[src/rtl/mips_pkg.sv]
// mips_pkg: shared MIPS32 front-end constants, opcodes and fetch FSM state type.
package mips_pkg;
    localparam logic [5:0] OP_RTYPE = 6'h00;
    localparam logic [5:0] OP_BEQ   = 6'h04;
    localparam logic [5:0] OP_LW    = 6'h23;
    localparam logic [5:0] OP_SW    = 6'h2B;
    localparam logic [31:0] NOP = 32'h0000_0000;
    localparam logic [1:0] FC_NONE     = 2'b00;
    localparam logic [1:0] FC_MISALIGN = 2'b01;
    localparam logic [1:0] FC_BUS      = 2'b10;
    localparam logic [1:0] FC_TIMEOUT  = 2'b11;
    typedef enum logic [1:0] {IDLE, FETCH, EXEC, HALT} fetch_state_e;
endpackage

[src/rtl/ifu_timeout_ctr.sv]
// ifu_timeout_ctr: clear/enable counter whose terminal count flags the last
// FETCH cycle allowed before a missing acknowledge becomes a fault.
module ifu_timeout_ctr #(
    parameter int TIMEOUT = 16
) (
    input  logic clk,
    input  logic rst_n,
    input  logic clr_i,
    input  logic en_i,
    output logic tc_o
);
    localparam int W = $clog2(TIMEOUT + 1);
    logic [W-1:0] cnt_q;
    assign tc_o = cnt_q == W'(TIMEOUT - 1);
    always_ff @(posedge clk or negedge rst_n) begin
        if (!rst_n) cnt_q <= '0;
        else if (clr_i) cnt_q <= '0;
        else if (en_i) cnt_q <= cnt_q + 1'b1;
    end
endmodule

[src/rtl/instr_fetch_unit.sv]
// instr_fetch_unit: PC owner and handshaked instruction fetch for the single-cycle core,
// producing one commit strobe per instruction and a sticky fault on bus/alignment/timeout errors.
module instr_fetch_unit
    import mips_pkg::*;
#(
    parameter logic [31:0] RESET_PC = 32'h0000_0000,
    parameter int          TIMEOUT  = 16
) (
    input  logic        clk,
    input  logic        rst_n,
    input  logic [31:0] next_pc,
    input  logic        stall,
    output logic        imem_req,
    output logic [31:0] imem_addr,
    input  logic        imem_ack,
    input  logic [31:0] imem_rdata,
    input  logic        imem_err,
    output logic [31:0] pc,
    output logic [31:0] instrn,
    output logic [5:0]  instrn_opcode,
    output logic [31:0] address_plus_4,
    output logic        instr_valid,
    output logic [31:0] instr_count,
    output logic        fault,
    output logic [1:0]  fault_code
);
    fetch_state_e state_q, state_d;
    logic [31:0] pc_q, pc_d, instrn_q, instrn_d, count_q, count_d;
    logic [1:0]  code_q, code_d;
    logic        tmo_tc;
    // The timer only runs while a request is outstanding and unanswered.
    ifu_timeout_ctr #(.TIMEOUT(TIMEOUT)) u_tmo (
        .clk   (clk),
        .rst_n (rst_n),
        .clr_i (state_q != FETCH || imem_ack),
        .en_i  (state_q == FETCH && !imem_ack),
        .tc_o  (tmo_tc)
    );
    assign imem_req       = state_q == FETCH;
    assign imem_addr      = pc_q;
    assign pc             = pc_q;
    assign instrn         = instrn_q;
    assign instrn_opcode  = instrn_q[31:26];
    assign address_plus_4 = pc_q + 32'd4;
    assign instr_valid    = state_q == EXEC && !stall;
    assign instr_count    = count_q;
    assign fault          = state_q == HALT;
    assign fault_code     = code_q;
    always_comb begin
        state_d  = state_q;
        pc_d     = pc_q;
        instrn_d = instrn_q;
        count_d  = count_q;
        code_d   = code_q;
        case (state_q)
            IDLE: state_d = FETCH;
            FETCH: begin
                if (imem_ack && imem_err) begin
                    state_d = HALT;
                    code_d  = FC_BUS;
                end else if (imem_ack) begin
                    state_d  = EXEC;
                    instrn_d = imem_rdata;
                end else if (tmo_tc) begin
                    state_d = HALT;
                    code_d  = FC_TIMEOUT;
                end
            end
            EXEC: begin
                if (!stall) begin
                    count_d = count_q + 32'd1;
                    state_d = next_pc[1:0] != 2'b00 ? HALT : FETCH;
                    code_d  = next_pc[1:0] != 2'b00 ? FC_MISALIGN : code_q;
                    pc_d    = next_pc[1:0] != 2'b00 ? pc_q : next_pc;
                end
            end
            HALT: state_d = HALT;
        endcase
    end
    always_ff @(posedge clk or negedge rst_n) begin
        if (!rst_n) begin
            state_q  <= IDLE;
            pc_q     <= RESET_PC;
            instrn_q <= NOP;
            count_q  <= '0;
            code_q   <= FC_NONE;
        end else begin
            state_q  <= state_d;
            pc_q     <= pc_d;
            instrn_q <= instrn_d;
            count_q  <= count_d;
            code_q   <= code_d;
        end
    end
endmodule
[config.mk]
export PLATFORM = ihp-sg13g2
export DESIGN_NAME = instr_fetch_unit
export DESIGN_NICKNAME = d
export VERILOG_FILES = /design/src/rtl/mips_pkg.sv /design/src/rtl/ifu_timeout_ctr.sv /design/src/rtl/instr_fetch_unit.sv
export SDC_FILE = /design/constraint.sdc
export NUM_CORES = 1
export LEC_CHECK = 0
export BUFFER_PORTS_ARGS = -buffer_cell sg13g2_buf_4
export CELL_PAD_IN_SITES_DETAIL_PLACEMENT = 0
export CELL_PAD_IN_SITES_GLOBAL_PLACEMENT = 2
export CORE_ASPECT_RATIO = 1.75
export CORE_MARGIN = 30
export CORE_UTILIZATION = 32
export CTS_CLUSTER_DIAMETER = 200
export CTS_CLUSTER_SIZE = 4
export DETAILED_ROUTE_END_ITERATION = 8
export MAX_ROUTING_LAYER = Metal4
export PLACE_DENSITY = 0.86
export SLEW_MARGIN = 20
export SYNTH_ARGS = -nofsm -noshare
export SYNTH_HDL_FRONTEND = slang
export SYNTH_HIERARCHICAL = 1
export SYNTH_SLANG_ARGS = --single-unit
[constraint.sdc]
create_clock -name clk -period 1.4 [get_ports clk]
set_input_delay 0.14 -clock clk [delete_from_list [all_inputs] [get_ports clk]]
set_output_delay 0.14 -clock clk [all_outputs]
set_load 0.01 [all_outputs]
==> impl_summary.log, run 1 <==
INFO  metric detail-route-antenna-nets = 0
INFO  metric clock.fmax = 622 MHz
INFO  metric timing_worst_setup_path_type = reg -> out
INFO  metric grt_pass1_vias = 4,440
INFO  metric tritoncts_buffers = 17
INFO  metric layout_commonest_cell = sg13g2_buf_4
INFO  metric max-cap-violations = 0
INFO  metric drt-initial-drc-count = 198
INFO  metric origin_of_the_critical_flop_to_flop_path = instr_count[9]
INFO  metric route.detailed.wl_per_inst = 35.6 µm
INFO  metric power.ir.vdd_worst = 9340 µV
INFO  metric final_cells = 758
INFO  metric slew-limit-headroom = 89.5%
INFO  metric post-dp-hpwl = 22.6 mm
INFO  metric postSynthRegisterBits = 105
INFO  metric endpoint_kind = output pin
INFO  metric post_synth_num_cell_types = 31
INFO  metric area_growth_from_synthesis_to_final_layout = 50.9%
INFO  metric dr.pass1.iters = 4
INFO  metric nWellTaps = 0
INFO  metric vias = 4,307
INFO  metric report.final.slew_viol_count = 0
INFO  metric sequential_cell_area = 0.00515 mm²
INFO  metric xor_xnor_share_of_the_synthesized_area = 10.1%
INFO  metric synth.avg_cell_area = between 20 and 25 µm²
INFO  metric place_inst = ~700
INFO  metric fin_area = ~0.014 mm²
INFO  metric path_clk_slew = approximately 0.030 ns
INFO  metric cell_area_synth = 0.00932 mm²
INFO  metric synth.mux.area_fraction = 12.3%
INFO  metric cts_htree_levels = 4
INFO  metric die_height = about 290 µm
INFO  metric drv_fanout = 1
INFO  metric placed_cell_area = 0.0128 mm²
INFO  metric antenna_found_initial = 0
INFO  metric worst-r2r-setup-slack = 0.07 ns
INFO  metric via_per_inst = 5.68
INFO  metric n_fill_cell = 1,608
INFO  metric starting_utilization_of_the_core_area = 32.5%
INFO  metric die_area = 0.0540 mm²
INFO  metric post_layout_minimum_cycle_time = 1.61 ns
INFO  metric worst_skew_pair.late_latency = 0.30 ns
INFO  metric post_synthesis_share_of_cell_area_spent_on_and_or_nand_and_nor_gates = between 10% and 20%
INFO  metric postSynthNetCount = 524
INFO  metric wirelength = 27.0 mm
INFO  metric postLayoutSetupSlackWorst = -0.206 ns
INFO  metric clock_tree_skew_after_final_layout = 0.00415 ns
INFO  metric p_per_area = 500 mW/mm²
INFO  metric ys_seq_area_share = 55.2%
INFO  metric cp_max_fo = 2
INFO  metric crit_start = imem_addr[2]
INFO  metric final_nets = 822
INFO  metric status = finished, violations left
INFO  metric setup_viol_count_final = 23
INFO  metric globalRoute.totalOverflow = 0
INFO  metric grt_first_pass_wirelength = around 38 mm
INFO  metric finalCritPeriodShare = 115%
INFO  metric cp-start-kind = register
INFO  metric failed_checks = max-fanout violations, negative setup slack
INFO  metric post-layout-total-power = approximately 7.0 mW
INFO  metric numPortBuffers = 239
INFO  metric finalWeightedCongestion = approximately 0.76
INFO  metric antenna-diode-count = 0
INFO  metric layout.cells.most_common_list = sg13g2_buf_4, sg13g2_dfrbpq_1, sg13g2_buf_1, sg13g2_mux2_1, sg13g2_xor2_1
INFO  metric clock-root-buffer = sg13g2_buf_8
INFO  metric cp.required = 1.26 ns
INFO  metric leakage = 1040 nW
INFO  metric detail_route.drc_violations = 0
INFO  metric tightest_slew = 0.262 ns
INFO  metric hp-start = imem_rdata[3]
INFO  metric synth_comb_area_leader = simple AND/OR/NAND/NOR gates
INFO  metric hp-class = in -> reg
INFO  metric synthesized_netlist_cell_count = approximately 460
INFO  metric cts.sinks = 105
INFO  metric die_width = between 150 and 200 µm
INFO  metric tritoncts_clock_tree = built
INFO  metric post_synthesis_compound_gate_area_fraction = 0.934%
INFO  metric core_region_area = 0.0287 mm²
INFO  metric yosys_warnings = 4
INFO  metric timing_hold_violations_final = 0
INFO  metric grt_usage = 9.06%
INFO  metric dpl_worst_slack = 0.0884 ns
INFO  metric ys.flop_type = sg13g2_dfrbpq_1
INFO  metric ctsLongestPathBuffers = 2
INFO  metric grt_max_degree = 17
INFO  metric layout-drive-gt1-share = 39.4%
INFO  metric multi_input_comb_area = 0.00360 mm²
INFO  metric core.rowCount = 59
INFO  metric rsz0062_at_grt = true
INFO  metric critical_path_arrival = 1.47 ns
INFO  metric pin_count = 240
final timing paths:
path	end	cells after the start
worst max-delay path	address_plus_4[21]	7
worst min-delay path	instrn[3]	2
worst max register to register	instr_count[25]	5
worst min register to register	instr_count[31]	1
max in group asynchronous	instrn[8]	3
min in group asynchronous	imem_addr[27]	2
metal layers:
layer	up-vias	part of all wire, %	global-route usage (%)	wire length, µm
Metal5	-	0	-	0
Metal4	0	0.66	0	179
Metal1	2220	-	-	-
Metal2	2039	57	17.4	15400
Metal3	48	42	9.58	11400
Yosys cell counts (12+ instances only):
master           count  area (µm²)
sg13g2_xor2_1       37         537
sg13g2_nor3_1       12         109
sg13g2_inv_1        18        98.0
sg13g2_dfrbpq_1    105        5140
sg13g2_buf_1        44         319
sg13g2_nand4_1      15         163
sg13g2_nor4_1       21         229
sg13g2_mux2_1       62        1120
sg13g2_nand3_1      16         145
sg13g2_nor2_1       13        94.3
sg13g2_nand2_1      20         145
sg13g2_xnor2_1      28         406
worst max-delay path: stages, from the launching register on:
cell             delay [ns]
sg13g2_dfrbpq_1        0.18
sg13g2_nand4_1         0.17
sg13g2_or4_1           0.27
sg13g2_buf_1           0.10
sg13g2_buf_4           0.08
sg13g2_nor4_2          0.11
sg13g2_xnor2_1         0.12
sg13g2_buf_4           0.12
flip-flops by register name, summed over array words and instances (netlist names):
name	count
imem_addr	32
u_tmo/cnt_q	5
state_q	2
instr_count	32
instrn	32
fault_code	2
where the power goes:
part,switching [mW],internal (mW)
registers,0.0171,4.07
clock network,0.905,1.72
logic,0.116,0.191
repair_timing:
item,in CTS,in global routing
hold endpoints to repair,0,11
endpoints found under the setup margin,22,27
hold buffers,0,11
resized for setup,6,20
pin swaps,14,16
setup buffers,6,7
cell families (layout without fill, tap and decap cells):
logic type             after synthesis  count (layout)
multiplexers                        63              63
XOR/XNOR                            65              65
AO/OA/AOI/OAI                        9               9
flip-flops                         105             105
buffers and inverters               81             384
AND/OR/NAND/NOR                    132             132
final cells by class:
type | instances | area share [%]
clock inverters | 7 | 0.271
flip-flops and latches | 105 | 36.6
multi-input cells | 269 | 25.6
clock buffers | 17 | 5.33
inverters | 18 | 0.697
repair buffers | 342 | 31.5
per-stage QoR:
step                util, %  TNS, ns  hold WS, ns
floorplan                 -        0        0.237
global placement       44.7        0        0.277
detailed placement     44.7        0        0.274
CTS                    47.8    -3.16      0.00540
global route           49.0    -5.72     0.000761
finish                 49.0    -2.87       0.0357
Note: power is estimated with default switching activity, not from simulation.
==> run 2, diff against run 1 <==
- RECOVER_POWER: not set -> 50
- SKIP_LAST_GASP: not set -> 1
==> run 2 against run 1 <==
- the flow still finishes with violations (max-fanout violations, negative setup slack)
- critical path depth unchanged
- sequential share of layout area increased by 1.3 points
- final cell count unchanged
- core utilization decreased by 1.7 points
- highest routed layer unchanged
- routed wire length about the same
- clock skew increased by 0.00056 ns
- worst setup slack improved by 0.0048 ns
- clock-buffer cell count unchanged
- die area unchanged
- register-to-register slack about the same
==> impl_summary.log, run 2 (synthesized netlist as in run 1, its figures left out) <==
INFO  metric status = finished, violations left
INFO  metric failed_checks = max-fanout violations, negative setup slack
INFO  metric hp-class = in -> reg
INFO  metric starting_utilization_of_the_core_area = 32.5%
INFO  metric grt_max_degree = 17
INFO  metric cp.required = approximately 1.3 ns
INFO  metric globalRoute.totalOverflow = 0
INFO  metric p_per_area = 516 mW/mm²
INFO  metric layout-drive-gt1-share = 29.6%
INFO  metric drt-initial-drc-count = ~210
INFO  metric logic_pwr_share = under 10%
INFO  metric setup_viol_count_final = 23
INFO  metric postLayoutSetupSlackWorst = -0.202 ns
INFO  metric power.ir.vdd_worst = 9340 µV
INFO  metric dr.pass1.iters = 4
INFO  metric timing.critical_path.slowest_stage_cell = sg13g2_or4_1
INFO  metric cp-start-kind = register
INFO  metric drv_fanout = 1
INFO  metric rr_worst_depth = 6
INFO  metric tritoncts_clock_tree = built
INFO  metric worst_skew_pair.late_latency = 0.30 ns
INFO  metric numPortBuffers = 239
INFO  metric detail_route.drc_violations = 0
INFO  metric switching_share = between 10% and 20%
INFO  metric layout.cells.most_common_list = sg13g2_buf_4, sg13g2_buf_1, sg13g2_dfrbpq_1, sg13g2_mux2_1, sg13g2_xor2_1
INFO  metric total_switching_power = 1.03 mW
INFO  metric tritoncts_buffers = 17
INFO  metric layout.core_utilization = 47.3%
INFO  metric grt_pass1_vias = 4,441
INFO  metric reg2reg_capture_point = instr_count[14]
INFO  metric core_region_area = 0.0287 mm²
INFO  metric via_per_inst = 5.66
INFO  metric worst-r2r-setup-slack = 0.07 ns
INFO  metric path_clk_slew = 0.03 ns
INFO  metric timing.critical_path.mode_cell = sg13g2_buf_4
INFO  metric slew-limit-headroom = 89.4%
INFO  metric setup_tns = -2.81 ns
INFO  metric endpoint_kind = output pin
INFO  metric die_width = 189 µm
INFO  metric seqPwrFrac = 58.4%
INFO  metric leakage = 1060 nW
INFO  metric clock-root-buffer = sg13g2_buf_8
INFO  metric report.final.slew_viol_count = 0
INFO  metric final_cells = 758
INFO  metric nWellTaps = 0
INFO  metric post_layout_minimum_cycle_time = about 1.6 ns
INFO  metric wirelength = between 20 and 30 mm
INFO  metric antenna-diode-count = 0
INFO  metric area_growth_from_synthesis_to_final_layout = 45.6%
INFO  metric critical_path_arrival = 1.46 ns
INFO  metric layout_commonest_cell = sg13g2_buf_4
INFO  metric clock_tree_skew_after_final_layout = 0.00472 ns
INFO  metric rsz0062_at_grt = true
INFO  metric tightest_slew = 0.265 ns
INFO  metric antenna_found_initial = 0
INFO  metric die_height = between 200 and 300 µm
INFO  metric die_area = ~0.054 mm²
INFO  metric cts.sinks = between 100 and 150
INFO  metric finalWeightedCongestion = 0.763
INFO  metric setup.worst_path.end = address_plus_4[21]
INFO  metric route.detailed.wl_per_inst = around 36 µm
INFO  metric post-dp-hpwl = 22.6 mm
INFO  metric core.rowCount = 59
INFO  metric vias = 4,287
INFO  metric detail-route-antenna-nets = 0
INFO  metric place_inst = 710
INFO  metric origin_of_the_critical_flop_to_flop_path = instr_count[8]
INFO  metric cts_htree_levels = 4
INFO  metric dpl_worst_slack = slightly below 0.09 ns
INFO  metric cp_cell_sequence = nand4_1, or4_1, buf_1, buf_4, nor4_2, xnor2_1, buf_4
INFO  metric timing_hold_violations_final = 0
INFO  metric grt_usage = 9.06%
INFO  metric crit_start = imem_addr[2]
INFO  metric ctsLongestPathBuffers = 2
INFO  metric pin_count = 240
INFO  metric max-cap-violations = 0
INFO  metric timing_worst_setup_path_type = reg -> out
INFO  metric clock_power_share = 37.5%
INFO  metric final_nets = 822
INFO  metric grt_first_pass_wirelength = 38.0 mm
INFO  metric clock.fmax = 624 MHz
INFO  metric power_internal = 5.97 mW
INFO  metric cp_max_fo = 2
INFO  metric n_fill_cell = between 1,500 and 2,000
INFO  metric critical-path-max-stage-delay = 0.27 ns
INFO  metric finalCritPeriodShare = 114%
-- run 2: cell count changes in the layout (fill, tap and decap cells not counted), sizes merged --
cell,previous run,this run
dlygate4sd2,0,5
buf,348,343
-- run 2: repair_timing --
item | in CTS | in global routing
setup endpoints to repair | 22 | 27
endpoints found under the hold margin | 0 | 11
cloned | 0 | 0
pin swaps | 13 | 15
hold buffers | 0 | 11
resized for setup | 5 | 19
setup buffers | 6 | 7
-- run 2: worst min path at each step --
stage                    startpoint              end  cells after the start  slack (ns)
floorplan                     rst_n    fault_code[0]                      0        0.24
global placement    instr_count[31]  instr_count[31]                      1        0.28
detailed placement  instr_count[31]  instr_count[31]                      1        0.27
CTS                   imem_rdata[8]        instrn[8]                      2       0.005
global route            next_pc[23]    imem_addr[23]                      2      0.0008
finish                imem_rdata[3]        instrn[3]                      2        0.04
-- run 2: power by group through the flow --
stage | sequential (mW) | clock (mW) | combinational (mW)
global route | 4.09 | 2.79 | 0.308
finish | 4.09 | 2.63 | 0.285
global placement | 4.13 | 0 | 0.287
floorplan | 4.14 | 0 | 0.0377
detailed placement | 4.13 | 0 | 0.292
CTS | 4.09 | 2.69 | 0.293
-- run 2: layout make-up --
type	instances	area (µm²)	share of cell area, %
clock inverters	7	38.1	0.281
repair buffers	342	3950	29.1
inverters	18	98.0	0.722
clock buffers	17	749	5.52
multi-input cells	269	3590	26.5
flip-flops and latches	105	5150	37.9
-- run 2: metal layers --
layer / part of all wire, % / track usage (%) / vias up / wire [µm]
Metal3: 42 / 9.58 / 38 / 11400
Metal1: - / - / 2222 / -
Metal2: 57 / 17.4 / 2027 / 15400
Metal4: 0.59 / 0 / 0 / 160
Metal5: 0 / - / - / 0
-- run 2: metrics by stage --
step	power, mW	instance area, µm²	hold WS [ns]
after global placement	4.41	12800	0.277
after global routing	7.18	13600	0.000761
after floorplan	4.17	9320	0.237
after CTS	7.07	13700	0.00540
final	7.00	13600	0.0359
after detailed placement	4.42	12800	0.274
-- run 2: critical path: cells and delay by family, from the launching register on --
| kind | cells | cell delay [ns] |
|---|---|---|
| xor+xnor | 1 | 0.12 |
| buf+inv | 3 | 0.30 |
| flops | 1 | 0.18 |
| simple gates | 3 | 0.55 |
